**src/rtl/parking_slot_ctrl.sv**
```systemverilog
// -----------------------------------------------------------------------------
// parking_slot_ctrl
// 16-slot parking controller. Entry and exit requests are arbitrated
// round-robin, checked against a table of parked vehicle numbers, and answered
// with a one-cycle ack (plus err on rejection). A granted request opens the
// matching gate for GATE_CYCLES clocks.
//
// Optional feature macro: PARK_STATS_EN
//   defined   -> rej_cnt counts rejections, saturating at 255
//   undefined -> rej_cnt is tied to 0 and no counter is built
// -----------------------------------------------------------------------------
module parking_slot_ctrl #(
    parameter int             N           = 4,
    parameter logic [N-1:0]   PASSWORD    = 4'b0011,
    parameter int             GATE_CYCLES = 4
) (
    input  logic         clk,
    input  logic         rst_n,
    input  logic         ent_req,
    input  logic [N-1:0] ent_vn,
    input  logic [N-1:0] ent_pw,
    input  logic         ext_req,
    input  logic [N-1:0] ext_vn,
    output logic         ent_ack,
    output logic         ext_ack,
    output logic         err,
    output logic         ent_gate,
    output logic         ext_gate,
    output logic [3:0]   slot,
    output logic [4:0]   count,
    output logic         full,
    output logic         empty,
    output logic [7:0]   rej_cnt
);

    typedef enum logic [1:0] {
        IDLE   = 2'd0,
        CHECK  = 2'd1,
        GATE   = 2'd2,
        REJECT = 2'd3
    } state_t;

    localparam logic [7:0] GATE_LAST = 8'(GATE_CYCLES - 1);

    state_t       state_q, state_d;

    // Latched request
    logic         req_ext_q;
    logic [N-1:0] vn_q;
    logic [N-1:0] pw_q;
    logic         last_ext_q;   // type served most recently (1 = exit)

    // Slot table
    logic [15:0]  tbl_valid_q;
    logic [N-1:0] tbl_vn_q [16];
    logic [4:0]   count_q;
    logic [3:0]   slot_q;
    logic [7:0]   gate_cnt_q;

    // Lookup / decision signals
    logic         hit;
    logic [3:0]   hit_idx;
    logic [3:0]   free_idx;
    logic         grant;
    logic         pick_ext;
    logic         first_gate;

    assign full  = (count_q == 5'd16);
    assign empty = (count_q == 5'd0);
    assign count = count_q;
    assign slot  = slot_q;

    // Round-robin choice: exit wins unless entry is also pending and exit went last
    assign pick_ext = ext_req && (!ent_req || !last_ext_q);

    // Table search: matching valid entry and lowest-index free slot
    always_comb begin
        // NOTE: every combinational output gets a default first, so no path leaves it unassigned and no latch is inferred.
        hit      = 1'b0;
        hit_idx  = 4'd0;
        free_idx = 4'd0;
        // Descending scan so the last write is the lowest index
        for (int i = 15; i >= 0; i--) begin
            if (tbl_valid_q[i] && (tbl_vn_q[i] == vn_q)) begin
                hit     = 1'b1;
                hit_idx = 4'(i);
            end
            if (!tbl_valid_q[i]) begin
                free_idx = 4'(i);
            end
        end
    end

    // Accept/reject decision for the latched request
    always_comb begin
        if (req_ext_q) begin
            grant = hit;
        end else begin
            grant = (pw_q == PASSWORD) && !full && !hit;
        end
    end

    // State register
    always_ff @(posedge clk or negedge rst_n) begin
        // NOTE: clocked state uses non-blocking assignments so every register samples pre-edge values.
        if (!rst_n) begin
            state_q <= IDLE;
        end else begin
            state_q <= state_d;
        end
    end

    // Next-state logic
    always_comb begin
        state_d = state_q;
        unique case (state_q)
            IDLE:    if (ent_req || ext_req) state_d = CHECK;
            CHECK:   state_d = grant ? GATE : REJECT;
            GATE:    if (gate_cnt_q == 8'd0) state_d = IDLE;
            REJECT:  state_d = IDLE;
            default: state_d = IDLE;
        endcase
    end

    // Outputs decoded from state; ack is the first GATE cycle or the REJECT cycle
    always_comb begin
        first_gate = (state_q == GATE) && (gate_cnt_q == GATE_LAST);
        ent_ack    = (first_gate || (state_q == REJECT)) && !req_ext_q;
        ext_ack    = (first_gate || (state_q == REJECT)) &&  req_ext_q;
        err        = (state_q == REJECT);
        ent_gate   = (state_q == GATE) && !req_ext_q;
        ext_gate   = (state_q == GATE) &&  req_ext_q;
    end

    // Capture the winning request while idle and remember which type was served
    always_ff @(posedge clk or negedge rst_n) begin
        if (!rst_n) begin
            req_ext_q  <= 1'b0;
            vn_q       <= '0;
            pw_q       <= '0;
            last_ext_q <= 1'b0;
        end else if ((state_q == IDLE) && (ent_req || ext_req)) begin
            req_ext_q  <= pick_ext;
            vn_q       <= pick_ext ? ext_vn : ent_vn;
            pw_q       <= ent_pw;
            last_ext_q <= pick_ext;
        end
    end

    // Gate hold timer: loaded on the decision, counts down through GATE
    always_ff @(posedge clk or negedge rst_n) begin
        if (!rst_n) begin
            gate_cnt_q <= 8'd0;
        end else if (state_q == CHECK) begin
            gate_cnt_q <= GATE_LAST;
        end else if ((state_q == GATE) && (gate_cnt_q != 8'd0)) begin
            gate_cnt_q <= gate_cnt_q - 8'd1;
        end
    end

    // Valid bits, occupancy and reported slot, updated as GATE is entered
    always_ff @(posedge clk or negedge rst_n) begin
        if (!rst_n) begin
            tbl_valid_q <= '0;
            count_q     <= 5'd0;
            slot_q      <= 4'd0;
        end else if (state_q == CHECK) begin
            if (!grant) begin
                slot_q <= 4'd0;
            end else if (req_ext_q) begin
                tbl_valid_q[hit_idx] <= 1'b0;
                count_q              <= count_q - 5'd1;
                slot_q               <= hit_idx;
            end else begin
                tbl_valid_q[free_idx] <= 1'b1;
                count_q               <= count_q + 5'd1;
                slot_q                <= free_idx;
            end
        end
    end

    // Vehicle numbers stored alongside the valid bits
    always_ff @(posedge clk) begin
        // NOTE: the vehicle-number storage has no reset; its contents are ignored until the valid bit is set.
        if ((state_q == CHECK) && grant && !req_ext_q) begin
            tbl_vn_q[free_idx] <= vn_q;
        end
    end

`ifdef PARK_STATS_EN
    logic [7:0] rej_cnt_q;

    // Saturating rejection counter, bumped as REJECT is entered
    always_ff @(posedge clk or negedge rst_n) begin
        if (!rst_n) begin
            rej_cnt_q <= 8'd0;
        end else if ((state_q == CHECK) && !grant && (rej_cnt_q != 8'hFF)) begin
            rej_cnt_q <= rej_cnt_q + 8'd1;
        end
    end

    assign rej_cnt = rej_cnt_q;
`else
    assign rej_cnt = 8'd0;
`endif

endmodule

```
**config.mk**
```make
export PLATFORM = asap7
export DESIGN_NAME = parking_slot_ctrl
export DESIGN_NICKNAME = d
export VERILOG_FILES = /design/src/rtl/parking_slot_ctrl.sv
export SDC_FILE = /design/constraint.sdc
export NUM_CORES = 1
export LEC_CHECK = 0
export BUFFER_PORTS_ARGS = -buffer_cell BUFx2_ASAP7_75t_R
export CORE_MARGIN = 1.5
export CORE_UTILIZATION = 30
export CORNER = BC
export CTS_CLUSTER_DIAMETER = 50
export DETAILED_ROUTE_END_ITERATION = 7
export GPL_TIMING_DRIVEN = 1
export PLACE_DENSITY = 0.43
export SYNTH_ARGS = -nofsm -noshare
export SYNTH_HDL_FRONTEND = slang
export SYNTH_SLANG_ARGS = --single-unit
```
**constraint.sdc**
```tcl
# times in ps, capacitances in fF
create_clock -name clk -period 860 [get_ports clk]
set_input_delay 43 -clock clk [delete_from_list [all_inputs] [get_ports clk]]
set_output_delay 43 -clock clk [all_outputs]
set_load 10 [all_outputs]
```
==> results of run 1 <==
## area by class of cell
| type | instances | area [um2] |
|---|---|---|
| fill | 1583 | 232 |
| multi-input combinational | 526 | 62.4 |
| sequential | 108 | 35.3 |
| tap | 136 | 3.97 |
| timing repair buffer | 38 | 2.83 |
| inverter | 54 | 2.36 |
| tie | 52 | 2.27 |
| clock buffer | 11 | 1.47 |
| clock inverter | 5 | 0.452 |
## synth_stat cells, types with 3 or more instances
master,instances
XNOR2x2_ASAP7_75t_R,68
DFFHQNx1_ASAP7_75t_R,64
XOR2x2_ASAP7_75t_R,64
AOI21x1_ASAP7_75t_R,63
OA21x2_ASAP7_75t_R,55
INVx1_ASAP7_75t_R,54
DFFASRHQNx1_ASAP7_75t_R,44
AND3x1_ASAP7_75t_R,39
BUFx2_ASAP7_75t_R,36
NAND2x1_ASAP7_75t_R,33
AO21x1_ASAP7_75t_R,27
AND2x2_ASAP7_75t_R,24
AND4x1_ASAP7_75t_R,21
NOR2x1_ASAP7_75t_R,19
AND5x1_ASAP7_75t_R,18
OR5x1_ASAP7_75t_R,18
OR4x1_ASAP7_75t_R,17
OA211x2_ASAP7_75t_R,10
OR3x1_ASAP7_75t_R,9
BUFx6f_ASAP7_75t_R,7
OR2x2_ASAP7_75t_R,7
AOI22x1_ASAP7_75t_R,6
OAI21x1_ASAP7_75t_R,5
BUFx3_ASAP7_75t_R,4
AO221x1_ASAP7_75t_R,3
OA22x2_ASAP7_75t_R,3
## cells in the final DEF, fill, tap and decap left out, types with 33 or more instances in the layout
cell type / netlist / routed
AOI21x1_ASAP7_75t_R: 63 / 63
XOR2x2_ASAP7_75t_R: 64 / 64
NAND2x1_ASAP7_75t_R: 33 / 33
XNOR2x2_ASAP7_75t_R: 68 / 68
BUFx2_ASAP7_75t_R: 36 / 34
DFFHQNx1_ASAP7_75t_R: 64 / 64
INVx1_ASAP7_75t_R: 54 / 54
OA21x2_ASAP7_75t_R: 55 / 55
AND3x1_ASAP7_75t_R: 39 / 39
TIEHIx1_ASAP7_75t_R: 1 / 44
DFFASRHQNx1_ASAP7_75t_R: 44 / 44
## sequential cells by signal (all words and copies together), names as in the netlist
name / count
pw_q: 4
state_q: 2
last_ext_q: 1
count: 5
slot: 4
tbl_valid_q: 16
vn_q: 4
gate_cnt_q: 8
tbl_vn_q: 64
## cell families after synthesis
logic type	synth area share
AO/OA/AOI/OAI	0.197
XOR/XNOR	0.203
adder cells (fa/ha/maj)	0.00389
buffers and inverters	0.0678
flip-flops	0.337
other	0.000834
AND/OR/NAND/NOR	0.190
## report_power, final
part	internal (W)	total [W]	switching (W)
registers	0.000207	0.000240	0.0000337
logic	0.000250	0.000485	0.000235
clock network	0.0000482	0.000118	0.0000700
## per-stage QoR
step	hold slack [ps]	setup slack [ps]
6_report	9.11	459
3_5_place_dp	40.2	466
2_1_floorplan	26.1	560
4_1_cts	6.69	464
3_3_place_gp	39.3	472
5_1_grt	5.35	450
## metal layers
metal	track usage	vias to the layer above	share of wire
M7	0	-	0
M6	0	0	0
M5	0.0125	0	0.016
M4	0.0153	44	0.063
M3	0.132	341	0.49
M2	0.155	4043	0.43
M1	-	2620	-
## worst min-delay path: cells and delay by family
kind                   cells  cell delay, ps
AO/OA/AOI/OAI              1              12
AND/OR/NAND/NOR            1              11
buffers and inverters      1              11
## how the worst max path moves through the flow
stage          slack [ps]               to     start
2_1_floorplan         560  tbl_vn_q[10][0]  count[4]
3_3_place_gp          472   tbl_vn_q[1][3]   vn_q[3]
3_5_place_dp          466   tbl_vn_q[1][1]   vn_q[3]
4_1_cts               464   tbl_valid_q[7]   vn_q[3]
5_1_grt               450   tbl_valid_q[7]   vn_q[3]
6_report              459   tbl_valid_q[7]   vn_q[3]
## repair_timing
action / CTS / global route
setup buffers: 0 / 0
hold endpoints to repair: 3 / 0
setup endpoints to repair: 0 / 0
hold buffers: 3 / 0
==> metrics, run 1 <==
setup slack of the most critical reg-to-reg path=459 ps; top cells by area in the synthesized netlist=DFFHQNx1_ASAP7_75t_R, DFFASRHQNx1_ASAP7_75t_R, XNOR2x2_ASAP7_75t_R; total of buffers placed on input and output ports=31; Max stage delay on crit path=57 ps; post-route clock skew=5.51 ps; Starting DRT DRC Count=164; post-route DRC violation count=0; routed via count=7048; async set or reset register ratio after synthesis=0.407; final setup TNS=0 ps; remaining max-slew budget at the tightest pin=0.447; CTS H-tree lvls=3; Fmax achieved=2500 MHz; placer congestion estimate=0.567; unrepaired setup endpoints after global routing=no; Pwr per Cell Area=7600 nW/um2; combined area of all synthesized cells=105 um2; synthesized netlist cell count=741; hold path cells=3; biggest fanout along the worst timing path=46; Final setup violation count=0; final critical delay including setup and external delays=401 ps; area leader, netlist=DFFHQNx1_ASAP7_75t_R; transition at the pin with the smallest max-transition slack=177 ps; final instance area=111 um2; floorplan die area=471 um2; later-pin clock latency in the skew report=54 ps; Max stage delay cell, worst path=OR4x1_ASAP7_75t_R; number of failing hold endpoints at the final stage=0; count of unique library cells instantiated by Yosys=41; total gr overflow=0; number of rows created at floorplan=68; Final #Nets=807; WL per Instance=2.77 um; Initial Util=0.306; number of cells on the worst reg-to-reg path=8; status=finished, final reports clean; top-level I/O count=40; share of the core filled with cells=0.324; half-perimeter wire length after detailed placement=1880 um; total instance count after detailed placement=911; Hold Path Origin=ent_pw[3]; routed wire length=2570 um; number of antenna cells inserted=0; post-layout instance count excluding filler cells=930; leakage power summed over all cells=73.7 nW; number of buffers inserted during clock tree synthesis=9; worst flop-to-flop path endpoint=tbl_valid_q[7]; die boundary height=21.7 um; peak ir drop on the vdd network=2080 uV; commonest register cell after synthesis=DFFHQNx1_ASAP7_75t_R; fraction of synthesized cell area taken by the top area cell type=0.178; max-slew violation count=0; kind of path behind the tightest hold check=input port to register; number of buffer and inverter stages on the critical path=1; core box area=343 um2; WS Path Type=register to register; post_cts resized=0; most frequent CP cell=OR4x1_ASAP7_75t_R; fraction of layout instances using a drive strength above 1=0.365; cell breakdown of the critical path=BUFx3 -> XNOR2x2 -> AND5x1 -> OR4x1 -> OR4x1 -> OR4x1 -> OR4x1 -> AOI22x1; kind of cell adding the most delay to the critical path=simple AND/OR/NAND/NOR gates; Worst R2R Start=vn_q[3]; Clock Pin Slew Worst Setup and Hold Paths=26 ps; Layout area overhead=5.86%; die span in x=21.7 um; max-cap violation count=0; flip-flop and latch count after synthesis=108; DP Area=109 um2; total number of cells along the worst setup path=8; arrival time worst endpoint=439 ps; total power of the final layout=0.000844 W; Vias per Instance=7.58; remaining antenna violation count after routing=0; required time at the worst-slack endpoint=899 ps; TritonCTS clock tree=done; endpoint with the worst hold slack=pw_q[3]; Clock Sinks=108; number of synthesis warnings=1; maximum number of pins on one net before global-route repair=48; total track usage=0.0650; M2 layer wirelength in the final routing=1100 um; average size of a mapped cell=0.142 um2; type of destination of the critical path=register; final worst-path cycle share=0.466; first-pass GRT wire length=3840 um; DR WL M3=1270 um; buffer type at the clock tree root=BUFx4_ASAP7_75t_R; launching element type of the critical path=register; sequential area share after synthesis=0.337; Clock Tree Buf Depth=2; vias in the first global route=6421; router iterations before antenna repair=4; DR WL M4=162 um
(Power assumes the default switching activity.)
==> inputs of run 2 (changes only) <==
--- a/config.mk
+++ b/config.mk
@@ -5,6 +5,7 @@
 export SDC_FILE = /design/constraint.sdc
 export NUM_CORES = 1
 export LEC_CHECK = 0
+export ABC_AREA = 1
 export BUFFER_PORTS_ARGS = -buffer_cell BUFx2_ASAP7_75t_R
 export CORE_MARGIN = 1.5
 export CORE_UTILIZATION = 30
@@ -12,7 +13,7 @@
 export CTS_CLUSTER_DIAMETER = 50
 export DETAILED_ROUTE_END_ITERATION = 7
 export GPL_TIMING_DRIVEN = 1
-export PLACE_DENSITY = 0.43
+export PLACE_DENSITY = 0.45
 export SYNTH_ARGS = -nofsm -noshare
 export SYNTH_HDL_FRONTEND = slang
 export SYNTH_SLANG_ARGS = --single-unit
==> constraint.sdc (replaced) <==
# times in ps, capacitances in fF
create_clock -name clk -period 340 [get_ports clk]
set_input_delay 17 -clock clk [delete_from_list [all_inputs] [get_ports clk]]
set_output_delay 17 -clock clk [all_outputs]
set_load 10 [all_outputs]
==> metrics, run 2 <==
routed via count=6562 (-6.9%); Starting DRT DRC Count=87 (-47%); final critical delay including setup and external delays=341 ps (-60.0 ps); async set or reset register ratio after synthesis=0.407 (unchanged); remaining max-slew budget at the tightest pin=0.512 (+0.0645); Initial Util=0.305 (-0.000674); number of buffers inserted during clock tree synthesis=9 (unchanged); fraction of synthesized cell area taken by the top area cell type=0.196 (+0.0183); leakage power summed over all cells=75.7 nW (+2.8%); total of buffers placed on input and output ports=31 (unchanged); Filler Cells Inserted=1503 (-5.1%); count of unique library cells instantiated by Yosys=44 (+7.3%); M2 Resource Use GR=0.129 (-0.0263); transition at the pin with the smallest max-transition slack=156 ps (-20.6 ps); total track usage=0.0569 (-0.00812); placer congestion estimate=0.525 (-7.4%); final setup TNS=-0.513 ps (-0.513 ps); global route hottest layer=M2; fraction of layout instances using a drive strength above 1=0.356 (-0.00884); number of failing hold endpoints at the final stage=0 (unchanged); die boundary height=20.8 um (-4.1%); leading cell type in the layout, fill and taps excluded=AO21x1_ASAP7_75t_R; registers with the most flip-flops=tbl_vn_q x64, tbl_valid_q x16, gate_cnt_q x8; least setup slack across all paths after layout=-0.513 ps (-460 ps); later-pin clock latency in the skew report=52 ps (-2 ps); unrepaired setup endpoints after global routing=yes; floorplan die area=433 um2 (-8.1%); remaining antenna violation count after routing=0 (unchanged); cell types with the highest counts after synthesis=AO21x1_ASAP7_75t_R, INVx1_ASAP7_75t_R, OAI21x1_ASAP7_75t_R; synthesized netlist cell count=682 (-8.0%); WS Path Type=register to register; sequential area share after synthesis=0.371 (+0.0346); top-level I/O count=40 (unchanged); peak ir drop on the vdd network=5210 uV (+150%); violated checks=setup timing; top cells by area in the synthesized netlist=DFFHQNx1_ASAP7_75t_R, DFFASRHQNx1_ASAP7_75t_R, OAI21x1_ASAP7_75t_R; arrival time worst endpoint=381 ps (-58 ps); WL per Instance=2.18 um (-21%); number of synthesis warnings=1 (unchanged); flip-flop and latch count after synthesis=108 (unchanged); max-slew violation count=0 (unchanged); Final setup violation count=1 (+1); post-route clock skew=4.02 ps (-1.49 ps); Clock Pin Slew Worst Setup and Hold Paths=23 ps (-3 ps); Final #Nets=880 (+9.0%); number of rows created at floorplan=65 (-4.4%); required time at the worst-slack endpoint=380 ps (-518 ps); launching element type of the critical path=register; Pwr per Cell Area=18800 nW/um2 (+150%); GR Util M4=0.0137 (-0.00163); Vias per Instance=6.58 (-13%); combined area of the multi-input logic cells=51.7 um2 (-17%); buffer type at the clock tree root=BUFx4_ASAP7_75t_R; total gr overflow=0 (unchanged); Most flops, register=tbl_vn_q; biggest fanout along the worst timing path=8 (-83%); half-perimeter wire length after detailed placement=1480 um (-21%); vias in the first global route=5962 (-7.1%); maximum number of pins on one net before global-route repair=45 (-6.3%); final worst-path cycle share=1.00 (+0.536); die span in x=20.8 um (-4.1%); share of the core filled with cells=0.366 (+0.0426); Clock Tree Buf Depth=2 (unchanged); kind of path behind the tightest hold check=input port to async pin; area leader, netlist=DFFHQNx1_ASAP7_75t_R; type of destination of the critical path=register; Clock Sinks=108 (unchanged); number of antenna cells inserted=0 (unchanged); status=finished with violations; combined area of all synthesized cells=95.2 um2 (-9.3%); post-route DRC violation count=0 (unchanged); TritonCTS clock tree=done; max-cap violation count=0 (unchanged); CTS H-tree lvls=3 (unchanged); max reg flops=64 (unchanged); routed wire length=2180 um (-15%); total power of the final layout=0.00215 W (+150%); highest-count cells in the layout ignoring fill and taps=AO21x1_ASAP7_75t_R, INVx1_ASAP7_75t_R, OAI21x1_ASAP7_75t_R, BUFx3_ASAP7_75t_R, DFFHQNx1_ASAP7_75t_R; average size of a mapped cell=0.140 um2 (-1.5%); M3 global-route usage=0.121 (-0.0109); commonest register cell after synthesis=DFFHQNx1_ASAP7_75t_R; router iterations before antenna repair=3 (-1); Fmax achieved=2940 MHz (+18%); combined flip-flop and latch cell area=35.3 um2 (unchanged); Layout area overhead=20.0%; first-pass GRT wire length=3120 um (-19%); core box area=312 um2 (-9.1%); count leader, synth=AO21x1_ASAP7_75t_R
## run 2: cell count changes after synthesis, sizes merged, moves of 30 or more
cell / delta
OAI21: +72
INV: +32
NOR2: +30
OA21: -49
XOR2: -31
AO21: +59
AOI21: -33
XNOR2: -36
## run 2: metal layers
| layer | vias up | wire length [um] |
|---|---|---|
| M1 | 2541 | - |
| M5 | 0 | 27 |
| M6 | 0 | 0 |
| M2 | 3769 | 932 |
| M4 | 31 | 112 |
| M3 | 221 | 1110 |
| M7 | - | 0 |
## run 2: area by class of cell
type / count / share of cell area
clock inverter: 2 / 0.00128
inverter: 86 / 0.0339
tie: 52 / 0.0199
clock buffer: 14 / 0.0172
timing repair buffer: 159 / 0.133
tap: 130 / 0.0332
multi-input combinational: 446 / 0.452
sequential: 108 / 0.309
## run 2: cells by family (layout without fill, tap and decap cells)
group | count (synthesis) | in the layout | share of synthesized area
compound gates | 222 | 222 | 0.252
simple gates | 154 | 156 | 0.167
buf+inv | 128 | 261 | 0.0936
flops | 108 | 108 | 0.371
xor+xnor | 66 | 66 | 0.111
fa+ha+maj | 2 | 2 | 0.00429
other cells | 2 | 52 | 0.000919
## run 2: path summary, 6_finish.rpt
path	slack, ps	to	start	cells after the start
worst max register to register	-0.5	tbl_vn_q[12][2]	vn_q[2]	16
worst min-delay path	0.7	count[4]	rst_n	2
max in group asynchronous	303	tbl_valid_q[11]	rst_n	2
min in group clk	4	vn_q[1]	ext_vn[1]	3
worst min register to register	41	tbl_valid_q[10]	tbl_valid_q[10]	1
worst max-delay path	-0.5	tbl_vn_q[12][2]	vn_q[2]	16
## run 2: critical path, stage by stage (launching register included)
cell and delay [ps]:
DFFASRHQNx1_ASAP7_75t_R 53, BUFx10_ASAP7_75t_R 26, BUFx12f_ASAP7_75t_R 16, XNOR2x2_ASAP7_75t_R 22, NAND2x1_ASAP7_75t_R 7, OR4x1_ASAP7_75t_R 36
NAND2x2_ASAP7_75t_R 17, NOR2x2_ASAP7_75t_R 11, NAND2x2_ASAP7_75t_R 12, NOR2x2_ASAP7_75t_R 11, NAND3x2_ASAP7_75t_R 17, BUFx6f_ASAP7_75t_R 17
NOR2x2_ASAP7_75t_R 10, AND2x6_ASAP7_75t_R 22, BUFx12f_ASAP7_75t_R 18, AO21x1_ASAP7_75t_R 18, OAI21x1_ASAP7_75t_R 6
## run 2: timing repair
item | CTS | global route
hold buffers | 31 | 0
endpoints found under the hold margin | 45 | 0
endpoints found under the setup margin | 9 | 76
gates cloned | 0 | 8
gates resized for setup | 4 | 48
pin swaps | 0 | 24
setup buffers | 3 | 40
## run 2: power breakdown
group	switching [W]	internal [W]
Combinational	0.000644	0.000581
Sequential	0.0000744	0.000536
Clock	0.000164	0.000153
## run 2: metrics by stage
step | std cells | cell area (um2) | worst slack [ps] | hold WS, ps
6_report | 997 | 114 | -0.513 | 0.679
5_1_grt | 997 | 114 | -13.4 | 0.243
4_1_cts | 949 | 108 | 0.0596 | 0.882
3_5_place_dp | 899 | 103 | 0.0602 | 31.9
3_3_place_gp | 899 | 103 | 1.62 | 31.8
2_1_floorplan | 732 | 97.4 | 39.2 | 0.0965
==> inputs of run 3 (changes only) <==
--- a/config.mk
+++ b/config.mk
@@ -13,6 +13,7 @@
 export CTS_CLUSTER_DIAMETER = 50
 export DETAILED_ROUTE_END_ITERATION = 7
 export GPL_TIMING_DRIVEN = 1
+export HOLD_SLACK_MARGIN = 10.0
 export PLACE_DENSITY = 0.45
 export SYNTH_ARGS = -nofsm -noshare
 export SYNTH_HDL_FRONTEND = slang
==> metrics, run 3 (synthesis gave the netlist of run 2 again) <==
post-route clock skew=3.83 ps (-0.185 ps); TritonCTS clock tree=done; final critical delay including setup and external delays=340 ps (-0.506 ps); post-route DRC violation count=0 (unchanged); setup slack of the most critical reg-to-reg path=-0.007 ps (about the same); Fmax achieved=2940 MHz (+0.15%); CTS H-tree lvls=3 (unchanged); type of destination of the critical path=register; Worst R2R Start=vn_q[2]; total power of the final layout=0.00216 W (+0.33%); number of antenna cells inserted=0 (unchanged); routed wire length=2200 um (+0.87%); remaining max-slew budget at the tightest pin=0.646 (+0.134); final worst-path cycle share=1.00 (-0.00149); number of rows created at floorplan=65 (unchanged); hold path cells=4; DP Area=103 um2 (unchanged); max-cap violation count=0 (unchanged); Layout area overhead=21.1%; violated checks=setup timing; combined area of the multi-input logic cells=51.6 um2 (-0.23%); M2 layer wirelength in the final routing=937 um (+0.54%); die boundary height=20.8 um (unchanged); buffer type at the clock tree root=BUFx4_ASAP7_75t_R; Hold Path Origin=ent_req; DR WL M4=116 um (+3.6%); routed via count=6621 (+0.90%); max reg flops=64 (unchanged); kind of path behind the tightest hold check=input port to register; Starting DRT DRC Count=95 (+9.2%); core box area=312 um2 (unchanged); remaining antenna violation count after routing=0 (unchanged); worst flop-to-flop path endpoint=tbl_vn_q[12][2]; number of failing hold endpoints at the final stage=0 (unchanged); Pwr per Cell Area=18700 nW/um2 (-0.55%); required time at the worst-slack endpoint=381 ps (about the same); Filler Cells Inserted=1496 (-0.47%); Final #Nets=895 (+1.7%); unrepaired setup endpoints after global routing=yes; number of buffers inserted during clock tree synthesis=9 (unchanged); Vias per Instance=6.54 (-0.60%); WL per Instance=2.17 um (-0.62%); leakage power summed over all cells=76.3 nW (+0.76%); max-slew violation count=0 (unchanged); first-pass GRT wire length=3140 um (+0.74%); Most flops, register=tbl_vn_q; Clock Tree Buf Depth=2 (unchanged); biggest fanout along the worst timing path=8 (unchanged); total gr overflow=0 (unchanged); status=finished with violations; highest-count cells in the layout ignoring fill and taps=AO21x1_ASAP7_75t_R, INVx1_ASAP7_75t_R, OAI21x1_ASAP7_75t_R, BUFx2_ASAP7_75t_R, BUFx3_ASAP7_75t_R; peak ir drop on the vdd network=5210 uV (about the same); endpoint with the worst hold slack=last_ext_q; floorplan die area=433 um2 (unchanged); registers with the most flip-flops=tbl_vn_q x64, tbl_valid_q x16, gate_cnt_q x8; half-perimeter wire length after detailed placement=1480 um (unchanged); total track usage=0.0573 (+0.000459); maximum number of pins on one net before global-route repair=34 (-24%); die span in x=20.8 um (unchanged); router iterations before antenna repair=3 (unchanged); final instance area=115 um2 (+0.88%); least setup slack across all paths after layout=-0.00738 ps (+0.506 ps); transition at the pin with the smallest max-transition slack=113 ps (-43.0 ps); Final setup violation count=1 (unchanged); fraction of layout instances using a drive strength above 1=0.365 (+0.00868); vias in the first global route=6018 (+0.94%); Clock Pin Slew Worst Setup and Hold Paths=23 ps (about the same); Clock Sinks=108 (unchanged); Initial Util=0.305 (unchanged); later-pin clock latency in the skew report=51 ps (about the same); placer congestion estimate=0.525 (unchanged); top-level I/O count=40 (unchanged); launching element type of the critical path=register; combined flip-flop and latch cell area=35.3 um2 (unchanged); leading cell type in the layout, fill and taps excluded=AO21x1_ASAP7_75t_R; total of buffers placed on input and output ports=31 (unchanged); number of cells on the worst reg-to-reg path=16 (unchanged); highest metal layer with signal wires=M5; arrival time worst endpoint=381 ps (about the same); WS Path Type=register to register; DR WL M3=1120 um (+1.0%)
-- run 3: how the worst max path moves through the flow --
stage | from | to | slack, ps | cells past startpoint
2_1_floorplan | vn_q[3] | tbl_vn_q[10][1] | 39 | 16
3_3_place_gp | vn_q[3] | tbl_vn_q[9][0] | 2 | 16
3_5_place_dp | vn_q[3] | tbl_vn_q[11][0] | 0.06 | 16
4_1_cts | vn_q[1] | tbl_vn_q[11][2] | 0.06 | 16
5_1_grt | vn_q[2] | tbl_vn_q[11][2] | -14 | 16
6_report | vn_q[2] | tbl_vn_q[12][2] | -0.007 | 16
-- run 3: cell type report --
class,instances,share of cell area
multi-input combinational,446,0.447
sequential,108,0.307
timing repair buffer,174,0.141
inverter,86,0.0336
tap,130,0.0329
tie,52,0.0197
clock buffer,14,0.0171
clock inverter,2,0.00127
-- run 3: metrics by stage --
stage	std cells	setup slack, ps	hold slack [ps]	TNS [ps]	utilization
global placement	899	1.62	31.8	0	0.331
global route	1012	-13.5	11.7	-584	0.370
floorplan	732	39.2	0.0965	0	-
detailed placement	899	0.0602	31.9	0	0.331
finish	1012	-0.00738	13.6	-0.00738	0.370
CTS	964	0.0596	10.0	0	0.350
-- run 3: worst max-delay path, cell delays in order (launching register included) --
cell and delay [ps]:
DFFASRHQNx1_ASAP7_75t_R 53, BUFx10_ASAP7_75t_R 26, BUFx12f_ASAP7_75t_R 15, XNOR2x2_ASAP7_75t_R 22
NAND2x1_ASAP7_75t_R 7, OR4x1_ASAP7_75t_R 36, NAND2x2_ASAP7_75t_R 17, NOR2x2_ASAP7_75t_R 11
NAND2x2_ASAP7_75t_R 12, NOR2x2_ASAP7_75t_R 11, NAND3x2_ASAP7_75t_R 17, BUFx6f_ASAP7_75t_R 17
NOR2x2_ASAP7_75t_R 10, AND2x6_ASAP7_75t_R 22, BUFx12f_ASAP7_75t_R 18, AO21x1_ASAP7_75t_R 18
OAI21x1_ASAP7_75t_R 6
-- run 3: timing repair --
action	in CTS	in global routing
endpoints found under the hold margin	53	0
gates resized for setup	4	47
gates cloned	0	8
pin swaps	0	24
setup endpoints to repair	9	76
setup buffers	3	40
hold buffers	46	0
-- run 3: where the power goes --
group	switching, W	internal, W
sequential	0.0000745	0.000536
combinational	0.000644	0.000588
clock	0.000163	0.000153
-- run 3: routing by layer --
metal  global-route usage  vias to the layer above
M7                      0                        -
M6                      0                        0
M5                 0.0110                        0
M4                 0.0139                       31
M3                  0.121                      205
M2                  0.130                     3815
M1                      -                     2570
